[src/rtl/sar_adc_ctrl.sv]
// Successive-approximation controller: drives trial codes into the DAC and
// binary-searches the sampled input one bit per settle window using the comparator.
module sar_adc_ctrl #(
    parameter int WIDTH         = 8,
    parameter int SAMPLE_CYCLES = 4,
    parameter int SETTLE_CYCLES = 4
) (
    input  logic             clk,
    input  logic             rst,
    input  logic             en,
    input  logic             start,
    input  logic             cont,
    input  logic             cmp,
    output logic             sample,
    output logic             dac_ena,
    output logic [WIDTH-1:0] dac_data,
    output logic             busy,
    output logic             done,
    output logic [WIDTH-1:0] result
);

    localparam int SCW = (SAMPLE_CYCLES > 1) ? $clog2(SAMPLE_CYCLES) : 1;
    localparam int TCW = $clog2(SETTLE_CYCLES);
    localparam int IW  = (WIDTH > 1) ? $clog2(WIDTH) : 1;

    localparam logic [SCW-1:0]   SAMPLE_LOAD = SCW'(SAMPLE_CYCLES - 1);
    localparam logic [TCW-1:0]   SETTLE_LOAD = TCW'(SETTLE_CYCLES - 1);
    localparam logic [IW-1:0]    MSB_IDX     = IW'(WIDTH - 1);
    localparam logic [WIDTH-1:0] MSB_CODE    = WIDTH'(1) << (WIDTH - 1);

    typedef enum logic [1:0] {
        ST_IDLE,
        ST_SAMPLE,
        ST_CONVERT,
        ST_DONE
    } state_t;

    state_t           state_q, state_d;
    logic             cmp_meta_q, cmp_meta_d;
    logic             cmp_s_q, cmp_s_d;
    logic [SCW-1:0]   samp_cnt_q, samp_cnt_d;
    logic [TCW-1:0]   settle_cnt_q, settle_cnt_d;
    logic [IW-1:0]    idx_q, idx_d;
    logic             sample_q, sample_d;
    logic             dac_ena_q, dac_ena_d;
    logic [WIDTH-1:0] dac_data_q, dac_data_d;
    logic             busy_q, busy_d;
    logic             done_q, done_d;
    logic [WIDTH-1:0] result_q, result_d;
    logic [WIDTH-1:0] resolved;

    function automatic logic [WIDTH-1:0] bit_mask(input logic [IW-1:0] idx);
        return WIDTH'(1) << idx;
    endfunction

    // A trial bit survives only if the input is at or above the trial code.
    function automatic logic [WIDTH-1:0] resolve_bit(input logic [WIDTH-1:0] code,
                                                     input logic [IW-1:0]    idx,
                                                     input logic             keep);
        return keep ? code : (code & ~bit_mask(idx));
    endfunction

    always_comb begin
        state_d      = state_q;
        cmp_meta_d   = cmp;
        cmp_s_d      = cmp_meta_q;
        samp_cnt_d   = samp_cnt_q;
        settle_cnt_d = settle_cnt_q;
        idx_d        = idx_q;
        sample_d     = sample_q;
        dac_ena_d    = en;
        dac_data_d   = dac_data_q;
        done_d       = 1'b0;
        result_d     = result_q;
        resolved     = resolve_bit(dac_data_q, idx_q, cmp_s_q);

        case (state_q)
            ST_IDLE: begin
                if (start && en) begin
                    state_d    = ST_SAMPLE;
                    samp_cnt_d = SAMPLE_LOAD;
                    sample_d   = 1'b1;
                end
            end
            ST_SAMPLE: begin
                if (samp_cnt_q == '0) begin
                    state_d      = ST_CONVERT;
                    sample_d     = 1'b0;
                    idx_d        = MSB_IDX;
                    dac_data_d   = MSB_CODE;
                    settle_cnt_d = SETTLE_LOAD;
                end else begin
                    samp_cnt_d = samp_cnt_q - SCW'(1);
                end
            end
            ST_CONVERT: begin
                if (settle_cnt_q == '0) begin
                    if (idx_q == '0) begin
                        state_d    = ST_DONE;
                        dac_data_d = resolved;
                        result_d   = resolved;
                        done_d     = 1'b1;
                    end else begin
                        dac_data_d   = resolved | bit_mask(idx_q - IW'(1));
                        idx_d        = idx_q - IW'(1);
                        settle_cnt_d = SETTLE_LOAD;
                    end
                end else begin
                    settle_cnt_d = settle_cnt_q - TCW'(1);
                end
            end
            ST_DONE: begin
                if (cont && en) begin
                    state_d    = ST_SAMPLE;
                    samp_cnt_d = SAMPLE_LOAD;
                    sample_d   = 1'b1;
                end else begin
                    state_d = ST_IDLE;
                end
            end
            default: state_d = ST_IDLE;
        endcase

        // Dropping enable abandons any conversion in flight without touching result.
        if (state_q != ST_IDLE && !en) begin
            state_d    = ST_IDLE;
            sample_d   = 1'b0;
            dac_data_d = '0;
            done_d     = 1'b0;
            result_d   = result_q;
        end

        busy_d = (state_d != ST_IDLE);
    end

    always_ff @(posedge clk) begin
        if (rst) begin
            state_q      <= ST_IDLE;
            cmp_meta_q   <= 1'b0;
            cmp_s_q      <= 1'b0;
            samp_cnt_q   <= '0;
            settle_cnt_q <= '0;
            idx_q        <= '0;
            sample_q     <= 1'b0;
            dac_ena_q    <= 1'b0;
            dac_data_q   <= '0;
            busy_q       <= 1'b0;
            done_q       <= 1'b0;
            result_q     <= '0;
        end else begin
            state_q      <= state_d;
            cmp_meta_q   <= cmp_meta_d;
            cmp_s_q      <= cmp_s_d;
            samp_cnt_q   <= samp_cnt_d;
            settle_cnt_q <= settle_cnt_d;
            idx_q        <= idx_d;
            sample_q     <= sample_d;
            dac_ena_q    <= dac_ena_d;
            dac_data_q   <= dac_data_d;
            busy_q       <= busy_d;
            done_q       <= done_d;
            result_q     <= result_d;
        end
    end

    assign sample   = sample_q;
    assign dac_ena  = dac_ena_q;
    assign dac_data = dac_data_q;
    assign busy     = busy_q;
    assign done     = done_q;
    assign result   = result_q;

endmodule

[config.mk]
export PLATFORM = asap7
export DESIGN_NAME = sar_adc_ctrl
export DESIGN_NICKNAME = d
export VERILOG_FILES = /design/src/rtl/sar_adc_ctrl.sv
export SDC_FILE = /design/constraint.sdc
export NUM_CORES = 1
export LEC_CHECK = 0
export BUFFER_PORTS_ARGS = -buffer_cell BUFx2_ASAP7_75t_R
export CORE_MARGIN = 3
export CORE_UTILIZATION = 50
export CORNER = BC
export CTS_CLUSTER_DIAMETER = 5
export CTS_CLUSTER_SIZE = 40
export DETAILED_ROUTE_END_ITERATION = 8
export PLACE_DENSITY = 0.73
export SLEW_MARGIN = 20
export SYNTH_ARGS = -nofsm -noshare
export SYNTH_HDL_FRONTEND = slang
export SYNTH_SLANG_ARGS = --single-unit
[constraint.sdc]
# times in ps, capacitances in fF
create_clock -name clk -period 220 [get_ports clk]
set_input_delay 44 -clock clk [delete_from_list [all_inputs] [get_ports clk]]
set_output_delay 44 -clock clk [all_outputs]
set_load 5 [all_outputs]
**After elaboration in Yosys (flattened, before gate mapping)**

Cells that the tools add are included.

- $add $sub $neg: 3
- Equality and inequality tests: 10
- Shift-type cells: 2
- Mux-type cells: 29
- Bitwise operators: 6
- Reduce and logical (&&, ||, !) cells: 20

Operators with widths:

| cell | count |
|---|---|
| $mux 8 | 4 |
| $mux 2 | 11 |
| $pmux 8 s2 | 1 |
| $reduce_and 4->1 | 4 |
| $shl 1x3->8 const A | 2 |
| $ne 2x2->1 const B | 6 |
| $mux 3 | 3 |
| $and 8x8->8 | 1 |
| $not 8->8 | 1 |
| $or 8x8->8 | 1 |
| $pmux 2 s4 | 1 |
| $logic_not 2->1 | 3 |
| $pmux 2 s3 | 1 |
| $pmux 3 s2 | 1 |
| $reduce_and 3->1 | 2 |
| $reduce_bool 2->1 | 3 |
| $mux 1 | 5 |
| $eq 2x2->1 const B | 2 |
| $pmux 2 s2 | 1 |
| $reduce_or 4->1 | 1 |
| $sub 2x1->2 const B | 2 |
| $logic_and 1x1->1 | 3 |
| $logic_not 3->1 | 1 |
| $ne 3x3->1 const B | 1 |
| 7 further kinds | 9 |

- Register bits after elaboration: 31
- Input bits: 6
- Output and inout port bits: 20
- Word-level logic and storage cells: 82

**Logic depth before layout (Yosys ltp)**

Gate-level depths: netlist of run 1.

- Depth after elaboration: 8
- Gate-level depth with buffers: 6
- Depth with buffers taken out: 4

**Worst setup path after synthesis of run 1**

Ideal clock, no wire load.

- Kind: reg-to-reg
- Start: register idx_q[0]
- End: register result_q[7] (netlist: result[7])
- Library setup time: 15.4 ps
- Arrival time: 154.5 ps
- Required time: 204.6 ps
- Setup slack: 50.1 ps
- Cell stages (with the launch flop): 7
- Path buffers: 2
- Clock period less this slack: 169.9 ps
- Cell sequence: DFFHQNx1 BUFx6f NAND3x2 OR5x1 BUFx3 OR4x1 NAND2x2

- Longest elaborated chain between the ends: 4
- Elaborated cells between the ends (all ways): 6
- Classes of those cells: 1 x shift; 1 x mux; 2 x bitwise; 2 x reduce/logical

RTL lines:

| what | RTL line | RTL |
|---|---|---|
| from (decl) | 43 | `logic [IW-1:0] idx_q, idx_d;` |
| from (signal assigned) | 156 | `idx_q <= idx_d;` |
| $shl 1x3->8 | 53 | `return WIDTH'(1) << idx;` |
| $not 8->8 | 60 | `return keep ? code : (code & ~bit_mask(idx));` |
| $and 8x8->8 | 60 |  |
| $mux 8 | 60 |  |
| to (signal assigned) | 162 | `result_q <= result_d;` |
| to (decl) | 49 | `logic [WIDTH-1:0] result_q, result_d;` |

Parallel ways exist; a longest one is shown, timed or not.
A chain may end at the register's enable or synchronous reset.

**Final worst setup path of run 1**

Same ends and word-level chain as after synthesis.

==> results of run 1 <==
## registers in the layout (all words and copies together), names as in the netlist
| signal | count |
|---|---|
| cmp_meta_q | 1 |
| sample | 1 |
| settle_cnt_q | 2 |
| dac_ena | 1 |
| done | 1 |
| samp_cnt_q | 2 |
| result | 8 |
| busy | 1 |
| dac_data | 8 |
| state_q | 2 |
| cmp_s_q | 1 |
| idx_q | 3 |
## synthesized netlist by cell type
cell	n	area (um2)
DFFHQNx1	31	9.04
OAI21x1	2	0.233
OA21x2	8	0.816
BUFx3	4	0.350
AOI21x1	4	0.467
NAND3x2	1	0.292
BUFx6f	1	0.146
AND5x1	2	0.233
OA222x2	1	0.175
INVx1	31	1.36
OR5x1	1	0.117
NAND2x1	12	1.05
AO21x1	6	0.525
OR2x2	1	0.0875
OR4x1	10	1.02
NOR3x1	1	0.160
NAND2x2	1	0.146
NOR2x1	8	0.700
AO32x1	7	0.816
AND2x2	8	0.700
AND3x1	10	0.875
AND4x1	7	0.714
AO22x1	1	0.131
BUFx2	5	0.365
AOI211x1	2	0.350
AOI221x1	2	0.408
OA211x2	2	0.233
OR3x1	16	1.40
INVx2	1	0.0583
## through the flow
stage,area (um2),setup slack [ps]
floorplan,23.0,50.1
global placement,25.7,35.9
detailed placement,25.7,32.9
CTS,26.4,35.0
global route,26.4,28.8
finish,26.4,33.9
## area by class of cell
class	count	area, um2
sequential	31	9.04
inverter	32	1.41
fill	260	17.3
tap	48	1.40
clock buffer	8	0.744
multi-input combinational	113	11.6
timing repair buffer	29	2.17
## critical path: stages (launching register included)
cell and delay [ps]:
DFFHQNx1 70, NAND3x2 10, OR5x1 51, OR4x1 36
NAND2x2 11
## cell families (layout without fill, tap and decap cells)
family                 count (synthesis)  count (layout)  share of synthesized area, %
DFF                                   31              31                          39.4
AOI/OAI and AO/OA                     35              35                          18.1
buffers and inverters                 42              69                          9.90
and+or+nand+nor                       78              78                          32.6
## layer usage
layer | track usage, % | up-vias
M5 | 1.25 | 0
M2 | 6.71 | 897
M6 | 0 | 0
M4 | 1.76 | 20
M3 | 6.72 | 98
M7 | 0 | -
M1 | - | 698
## power breakdown
group	switching (mW)	internal, mW
registers	0.0174	0.228
logic	0.0572	0.0456
clock network	0.0712	0.0725
total	0.146	0.346
## final timing paths
path                                  to                   from  depth (start not counted)
setup / recovery  result[7]$_SDFFE_PP0P_  idx_q[0]$_SDFFE_PP0P_                          4
hold / removal     cmp_meta_q$_SDFF_PP0_                    cmp                          2
setup reg to reg  result[7]$_SDFFE_PP0P_  idx_q[0]$_SDFFE_PP0P_                          4
hold reg to reg       cmp_s_q$_SDFF_PP0_  cmp_meta_q$_SDFF_PP0_                          1
==> impl_metrics.yaml, run 1 <==
detailed_routing:
  dr.max_layer_used: "M5"
  antenna_left: 0
  drt-total-wl_um: 466
  via_count: 1713
  drc: 0
  drt_pre_antenna_iters: 3
  vias_per_cell: 6.56
  wl_m2_um: 175
  dr_wl_m3_um: 223
  post_drt_wl_per_cell_um: 1.79
  drtIter0Drc: 21
  wl_m4_um: 47
timing:
  worstMarginPinSlew_ps: 74.5
  finClkSkew_ps: 2.91
  rsz0062_at_grt: "no"
  slew_headroom_pct: 76.7
  fmax_mhz: 5370
  whs_ps: 16.8
  period_share_pct: 84.6
  hold_viol_final: 0
  slew_viol_final: 0
  period_needed_ps: 186
  tns_ps: 0
  setup_violations: 0
critical_path:
  criticalPathCategory: "register to register"
  worstPathArrival_ps: 215
  setup.worst_path.end_class: "register"
  worst-endpoint-required_ps: 249
  crit_path_max_fanout: 11
  r2r_slack_ps: 34
  start_kind: "register"
placed_design:
  dp_hpwl_um: 359
  io_buffers: 25
  place_inst: 253
  routabilityCongestion: 0.491
logic_synthesis:
  ys_types: 29
  ys_ff_latch: 31
  synth_seq_area_share_pct: 39.4
  synth_area_um2: 23.0
  avgSynthCellArea_um2: 0.123
  ys_warn_count: 1
  syn-num-nets: 192
  synthCells: 186
die:
  die_h_um: 12.8
  start_util_pct: 52.5
  core_um2: 43.7
  die_area_um2: 163
  die_w_um: 12.8
  rows: 24
  io_pins: 26
cells_and_area:
  layout-drive-gt1-share_pct: 28.2
  mostFrequentLayoutCells: "32 x BUFx2, 31 x INVx1, 31 x DFFHQNx1, 16 x OR3x1, 12 x NAND2x1"
  layout_commonest_cell: "BUFx2"
  nets: 218
  utilization_pct: 60.4
  antenna_cells: 0
  synthToLayoutAreaGrowth_pct: 15.1
  fin_cells: 261
clocking:
  cts_resized: 0
  cts_tree: "built"
  clock_path_buffers: 2
  h-tree-depth: 2
  clk_latency_ps: 37
  cts_setup_buffers: 0
  root_buffer: "BUFx2"
  clk_pin_slew_worst_paths_ps: 22
  numCtsBuffers: 5
  cts.sinks: 31
  hold_buffers: 0
power:
  power_mw: 0.492
  p_per_area_nw_per_um2: 18600
  ir_worst_vdd_v: 0.00444
  p_leak_nw: 15.8
global_route:
  grt_pass1_vias: 1539
  grt_pass1_wl_um: 720
  grt_use_total_pct: 3.38
  grt_overflow: 0
  grt_max_degree: 24
run:
  drv_cap: 0
run_status:
  outcome: "completed"
worst_hold_path:
  min_path_type: "primary input to register"
(Power assumes the default switching activity.)
==> inputs of run 2 (changes only) <==
--- a/config.mk
+++ b/config.mk
@@ -12,7 +12,7 @@
 export CTS_CLUSTER_DIAMETER = 5
 export CTS_CLUSTER_SIZE = 40
 export DETAILED_ROUTE_END_ITERATION = 8
-export PLACE_DENSITY = 0.73
+export PLACE_DENSITY = 0.75
 export SLEW_MARGIN = 20
 export SYNTH_ARGS = -nofsm -noshare
 export SYNTH_HDL_FRONTEND = slang
==> constraint.sdc (replaced) <==
# times in ps, capacitances in fF
create_clock -name clk -period 160 [get_ports clk]
set_input_delay 32 -clock clk [delete_from_list [all_inputs] [get_ports clk]]
set_output_delay 32 -clock clk [all_outputs]
set_load 5 [all_outputs]
==> run 2 against run 1 <==
Against the previous run:
- the flow now finishes with violations (negative setup slack)
- wire length up 9.9%
- combinational power up 82%
- final area up 10%
- largest power group unchanged
- register-to-register slack worse by 34 ps
- core utilization up 6.3 points
- sequential power up 35%
- flip-flop and latch count unchanged
- worst setup slack worse by 34 ps
- maximum frequency up 16%
- clock skew down 0.083 ps
- power up 48%
- hold slack worse by 13 ps
==> impl_metrics.yaml, run 2 (same netlist as run 1, synthesis figures left out) <==
run_status:
  outcome: "complete, but fails checks"
  violations: "negative setup slack"
clocking:
  numCtsBuffers: 5
  cts.sinks: 31
  clk_pin_slew_worst_paths_ps: 22
  hold_buffers: 0
  h-tree-depth: 2
  clock_path_buffers: 2
  root_buffer: "BUFx2"
  cts_tree: "built"
  clk_latency_ps: 38
critical_path:
  r2r_end: "result[3]$_SDFFE_PP0P_"
  cp_slowest_stage_delay_ps: 54
  start_kind: "register"
  crit_chain: "NAND3x2 > OR5x2 > OR4x1 > NAND2x1"
  slowest_stage: "DFFHQNx2"
  criticalPathCategory: "register to register"
  rr_startpoint: "idx_q[1]$_SDFFE_PP0P_"
  reg2reg_depth: 4
  worstPathArrival_ps: 190
  worst-endpoint-required_ps: 190
  critPathTopFamily: "simple AND/OR/NAND/NOR gates"
  r2r_slack_ps: -0.2
  crit_path_max_fanout: 8
  path_buf_inv: 0
  setup.worst_path.end_class: "register"
global_route:
  grt_max_degree: 24
  grt_pass1_vias: 1668
  grt_overflow: 0
  grt_pass1_wl_um: 807
  grt_use_total_pct: 3.78
detailed_routing:
  post_drt_wl_per_cell_um: 1.78
  drtIter0Drc: 26
  drt_pre_antenna_iters: 3
  via_count: 1842
  antenna_left: 0
  vias_per_cell: 6.40
  drt-total-wl_um: 512
  drc: 0
power:
  p_sw_mw: 0.218
  clkPwrFrac_pct: 28.7
  power_frac_seq_pct: 45.6
  p_sw_share_pct: 29.9
  p_leak_nw: 19.3
  combPwrFrac_pct: 25.7
  p_int_mw: 0.509
  ir_worst_vdd_v: 0.00470
  p_per_area_nw_per_um2: 24900
timing:
  rsz0062_at_grt: "yes"
  worstMarginPinSlew_ps: 57.0
  whs_ps: 3.77
  hold_viol_final: 0
  period_needed_ps: 160
  period_share_pct: 100
  finClkSkew_ps: 2.83
  worst_slack_ps: -0.211
  slew_headroom_pct: 82.2
  slew_viol_final: 0
  fmax_mhz: 6240
  setup_violations: 1
  tns_ps: -0.211
run:
  drv_cap: 0
die:
  core_um2: 43.7
  io_pins: 26
  die_area_um2: 163
  start_util_pct: 52.5
  die_h_um: 12.8
  die_w_um: 12.8
  rows: 24
worst_hold_path:
  holdCritStartpoint: "cmp"
  min_path_cells: 2
  worstHoldEndpoint: "cmp_meta_q$_SDFF_PP0_"
  min_path_type: "primary input to register"
cells_and_area:
  antenna_cells: 0
  synthToLayoutAreaGrowth_pct: 27.1
  mostFrequentLayoutCells: "30 x INVx1, 30 x BUFx2, 28 x BUFx3, 27 x DFFHQNx1, 16 x OR3x1"
  layout-drive-gt1-share_pct: 40.8
  nets: 245
placed_design:
  place_ws_ps: -9.38
  routabilityCongestion: 0.502
  io_buffers: 25
  dp_hpwl_um: 406
## run 2: cell count changes in the layout (fill, tap and decap cells not counted), sizes merged
cell / before / now
BUF: 37 / 63
INV: 32 / 33
## run 2: area by class of cell
cell class / count / area, um2
clock inverter: 1 / 0.0729
inverter: 32 / 1.43
clock buffer: 7 / 0.714
multi-input combinational: 113 / 11.8
tap: 48 / 1.40
fill: 226 / 14.6
timing repair buffer: 56 / 4.68
sequential: 31 / 9.10
## run 2: worst max path at each step
| stage | startpoint | to | slack [ps] | cells past startpoint |
|---|---|---|---|---|
| after floorplan | idx_q[0]$_SDFFE_PP0P_ | result[7]$_SDFFE_PP0P_ | -7 | 6 |
| after global placement | idx_q[2]$_SDFFE_PP0P_ | result[7]$_SDFFE_PP0P_ | -7 | 4 |
| after detailed placement | idx_q[2]$_SDFFE_PP0P_ | result[7]$_SDFFE_PP0P_ | -9 | 4 |
| final | idx_q[1]$_SDFFE_PP0P_ | result[3]$_SDFFE_PP0P_ | -0.2 | 4 |
| after CTS | state_q[0]$_SDFF_PP0_ | samp_cnt_q[0]$_SDFFE_PP0P_ | 0.2 | 6 |
| after global routing | idx_q[1]$_SDFFE_PP0P_ | result[6]$_SDFFE_PP0P_ | -2 | 4 |
## run 2: power by group through the flow
stage	Clock [mW]	Sequential (mW)	Combinational, mW
floorplan	0	0.340	0.131
global placement	0	0.342	0.178
detailed placement	0	0.342	0.179
CTS	0.209	0.331	0.182
global route	0.217	0.333	0.195
finish	0.208	0.331	0.187
## run 2: metal layers
metal / vias up / track usage (%) / routed length [um] / share of wire [%]
M1: 752 / - / - / -
M2: 969 / 7.67 / 189 / 37
M3: 100 / 7.44 / 250 / 49
M4: 21 / 1.79 / 52 / 10
M5: 0 / 1.50 / 20 / 3.9
M6: 0 / 0 / 0 / 0
M7: - / 0 / 0 / 0
## run 2: stage by stage
stage / cells / utilization (%) / power, mW / instance area, um2
floorplan: 186 / - / 0.471 / 23.0
global placement: 275 / 63.4 / 0.519 / 27.7
detailed placement: 275 / 63.4 / 0.521 / 27.7
CTS: 284 / 65.5 / 0.722 / 28.6
global route: 288 / 66.7 / 0.744 / 29.2
finish: 288 / 66.7 / 0.726 / 29.2
## run 2: worst register-to-register path: cells and delay by family, from the launching register on
family        cells  stage delay [ps]
flops             1               54
simple gates      4               99
## run 2: timing repair
item	in CTS	in global routing
endpoints found under the setup margin	12	19
pin swaps	0	9
resized for setup	4	8
setup buffers	1	4
==> inputs of run 3 (changes only) <==
--- a/config.mk
+++ b/config.mk
@@ -13,6 +13,7 @@
 export CTS_CLUSTER_SIZE = 40
 export DETAILED_ROUTE_END_ITERATION = 8
 export PLACE_DENSITY = 0.75
+export RECOVER_POWER = 50
 export SLEW_MARGIN = 20
 export SYNTH_ARGS = -nofsm -noshare
 export SYNTH_HDL_FRONTEND = slang
==> run 3 against run 2 <==
Against the previous run:
- the run still ends with negative setup slack unresolved
- largest cell class unchanged
- sequential share of layout area increased by 0.094 points
- critical endpoint unchanged
- worst setup slack better by 0.096 ps
- flip-flop and latch count is the same
- combinational power is essentially flat
- clock power about the same
- final area fell by 0.30%
- die area unchanged
- register-to-register slack about the same
- critical path depth unchanged
==> impl_metrics.yaml, run 3 (same netlist as run 1, synthesis figures left out) <==
run_status:
  outcome: "complete, but fails checks"
  violations: "negative setup slack"
power:
  p_leak_nw: 19.2
  clkPwrFrac_pct: 28.7
  combPwrFrac_pct: 25.5
  p_per_area_nw_per_um2: 24900
  p_sw_mw: 0.217
  ir_worst_vdd_v: 0.00469
  p_int_mw: 0.508
  p_sw_share_pct: 30.0
  power_frac_seq_pct: 45.7
clocking:
  clk_pin_slew_worst_paths_ps: 22
  hold_buffers: 0
  clk_latency_ps: 38
  numCtsBuffers: 5
  root_buffer: "BUFx2"
  cts.sinks: 31
  h-tree-depth: 2
  clock_path_buffers: 2
  cts_tree: "built"
cells_and_area:
  utilization_pct: 66.5
  layout_commonest_cell: "BUFx2"
  nets: 245
  stdcell_area_um2: 29.1
  mostFrequentLayoutCells: "32 x BUFx2, 30 x INVx1, 27 x DFFHQNx1, 27 x BUFx3, 16 x OR3x1"
  layout-drive-gt1-share_pct: 40.8
  synthToLayoutAreaGrowth_pct: 26.7
  antenna_cells: 0
critical_path:
  setup.worst_path.end_class: "register"
  reg2reg_depth: 4
  criticalPathCategory: "register to register"
  rr_startpoint: "idx_q[1]$_SDFFE_PP0P_"
  cp_slowest_stage_delay_ps: 54
  slowest_stage: "DFFHQNx2"
  worstPathArrival_ps: 190
  critPathTopFamily: "simple AND/OR/NAND/NOR gates"
  start_kind: "register"
  r2r_slack_ps: -0.1
  crit_chain: "NAND3x2 > OR5x2 > OR4x1 > NAND2x1"
  worst-endpoint-required_ps: 190
  r2r_end: "result[3]$_SDFFE_PP0P_"
  crit_path_max_fanout: 8
  path_buf_inv: 0
detailed_routing:
  antenna_left: 0
  drt_pre_antenna_iters: 3
  vias_per_cell: 6.41
  post_drt_wl_per_cell_um: 1.77
  dr_wl_m3_um: 248
  drc: 0
  drtIter0Drc: 35
  via_count: 1845
  wl_m4_um: 51
  wl_m2_um: 190
  drt-total-wl_um: 510
global_route:
  grt_use_total_pct: 3.78
  grt_pass1_vias: 1668
  grt_max_degree: 24
  grt_overflow: 0
  grt_pass1_wl_um: 807
timing:
  rsz0062_at_grt: "yes"
  period_needed_ps: 160
  fmax_mhz: 6250
  worstMarginPinSlew_ps: 57.0
  slew_viol_final: 0
  finClkSkew_ps: 2.83
  setup_violations: 1
  tns_ps: -0.115
  hold_viol_final: 0
  period_share_pct: 100
  worst_slack_ps: -0.115
  whs_ps: 3.77
  slew_headroom_pct: 82.2
worst_hold_path:
  worstHoldEndpoint: "cmp_meta_q$_SDFF_PP0_"
  min_path_type: "primary input to register"
  min_path_cells: 2
  holdCritStartpoint: "cmp"
placed_design:
  dp_hpwl_um: 406
  io_buffers: 25
  place_ws_ps: -9.38
  routabilityCongestion: 0.502
  postPlaceCellArea_um2: 27.7
die:
  die_area_um2: 163
  die_w_um: 12.8
  io_pins: 26
  die_h_um: 12.8
  start_util_pct: 52.5
  rows: 24
  core_um2: 43.7
run:
  drv_cap: 0
[run 3: worst max-delay path by stage]
stage	start	end	depth (start not counted)
3_3_place_gp	idx_q[2]$_SDFFE_PP0P_	result[7]$_SDFFE_PP0P_	4
5_1_grt	idx_q[1]$_SDFFE_PP0P_	result[6]$_SDFFE_PP0P_	4
3_5_place_dp	idx_q[2]$_SDFFE_PP0P_	result[7]$_SDFFE_PP0P_	4
6_report	idx_q[1]$_SDFFE_PP0P_	result[3]$_SDFFE_PP0P_	4
4_1_cts	state_q[0]$_SDFF_PP0_	samp_cnt_q[0]$_SDFFE_PP0P_	6
2_1_floorplan	idx_q[0]$_SDFFE_PP0P_	result[7]$_SDFFE_PP0P_	6
[run 3: power groups by stage]
stage	clock network (mW)	registers, mW	logic (mW)
2_1_floorplan	0	0.340	0.131
3_3_place_gp	0	0.342	0.178
3_5_place_dp	0	0.342	0.179
4_1_cts	0.209	0.331	0.182
5_1_grt	0.217	0.333	0.193
6_report	0.208	0.331	0.185
[run 3: what timing repair did]
action / 4_1_cts / 5_1_grt
setup buffers: 1 / 4
endpoints found under the setup margin: 12 / 19
pin swaps: 0 / 9
resized for setup: 4 / 8
endpoints found under the hold margin: 0 / 0
[run 3: layout make-up]
type	count	area [um2]
flip-flops and latches	31	9.10
well taps	48	1.40
clock buffers	7	0.714
multi-input cells	113	11.8
repair buffers	56	4.59
inverters	32	1.43
clock inverters	1	0.0729
fillers	228	14.7
[run 3: layer usage]
layer	GRT usage (%)	vias up	share of wire [%]
M7	0	-	0
M6	0	0	0
M5	1.50	0	3.9
M2	7.67	974	37
M3	7.44	98	49
M1	-	752	-
M4	1.79	21	10
[run 3: per-stage QoR]
step | total power [mW] | std cells
2_1_floorplan | 0.471 | 186
3_3_place_gp | 0.519 | 275
3_5_place_dp | 0.521 | 275
4_1_cts | 0.722 | 284
5_1_grt | 0.742 | 288
6_report | 0.725 | 288
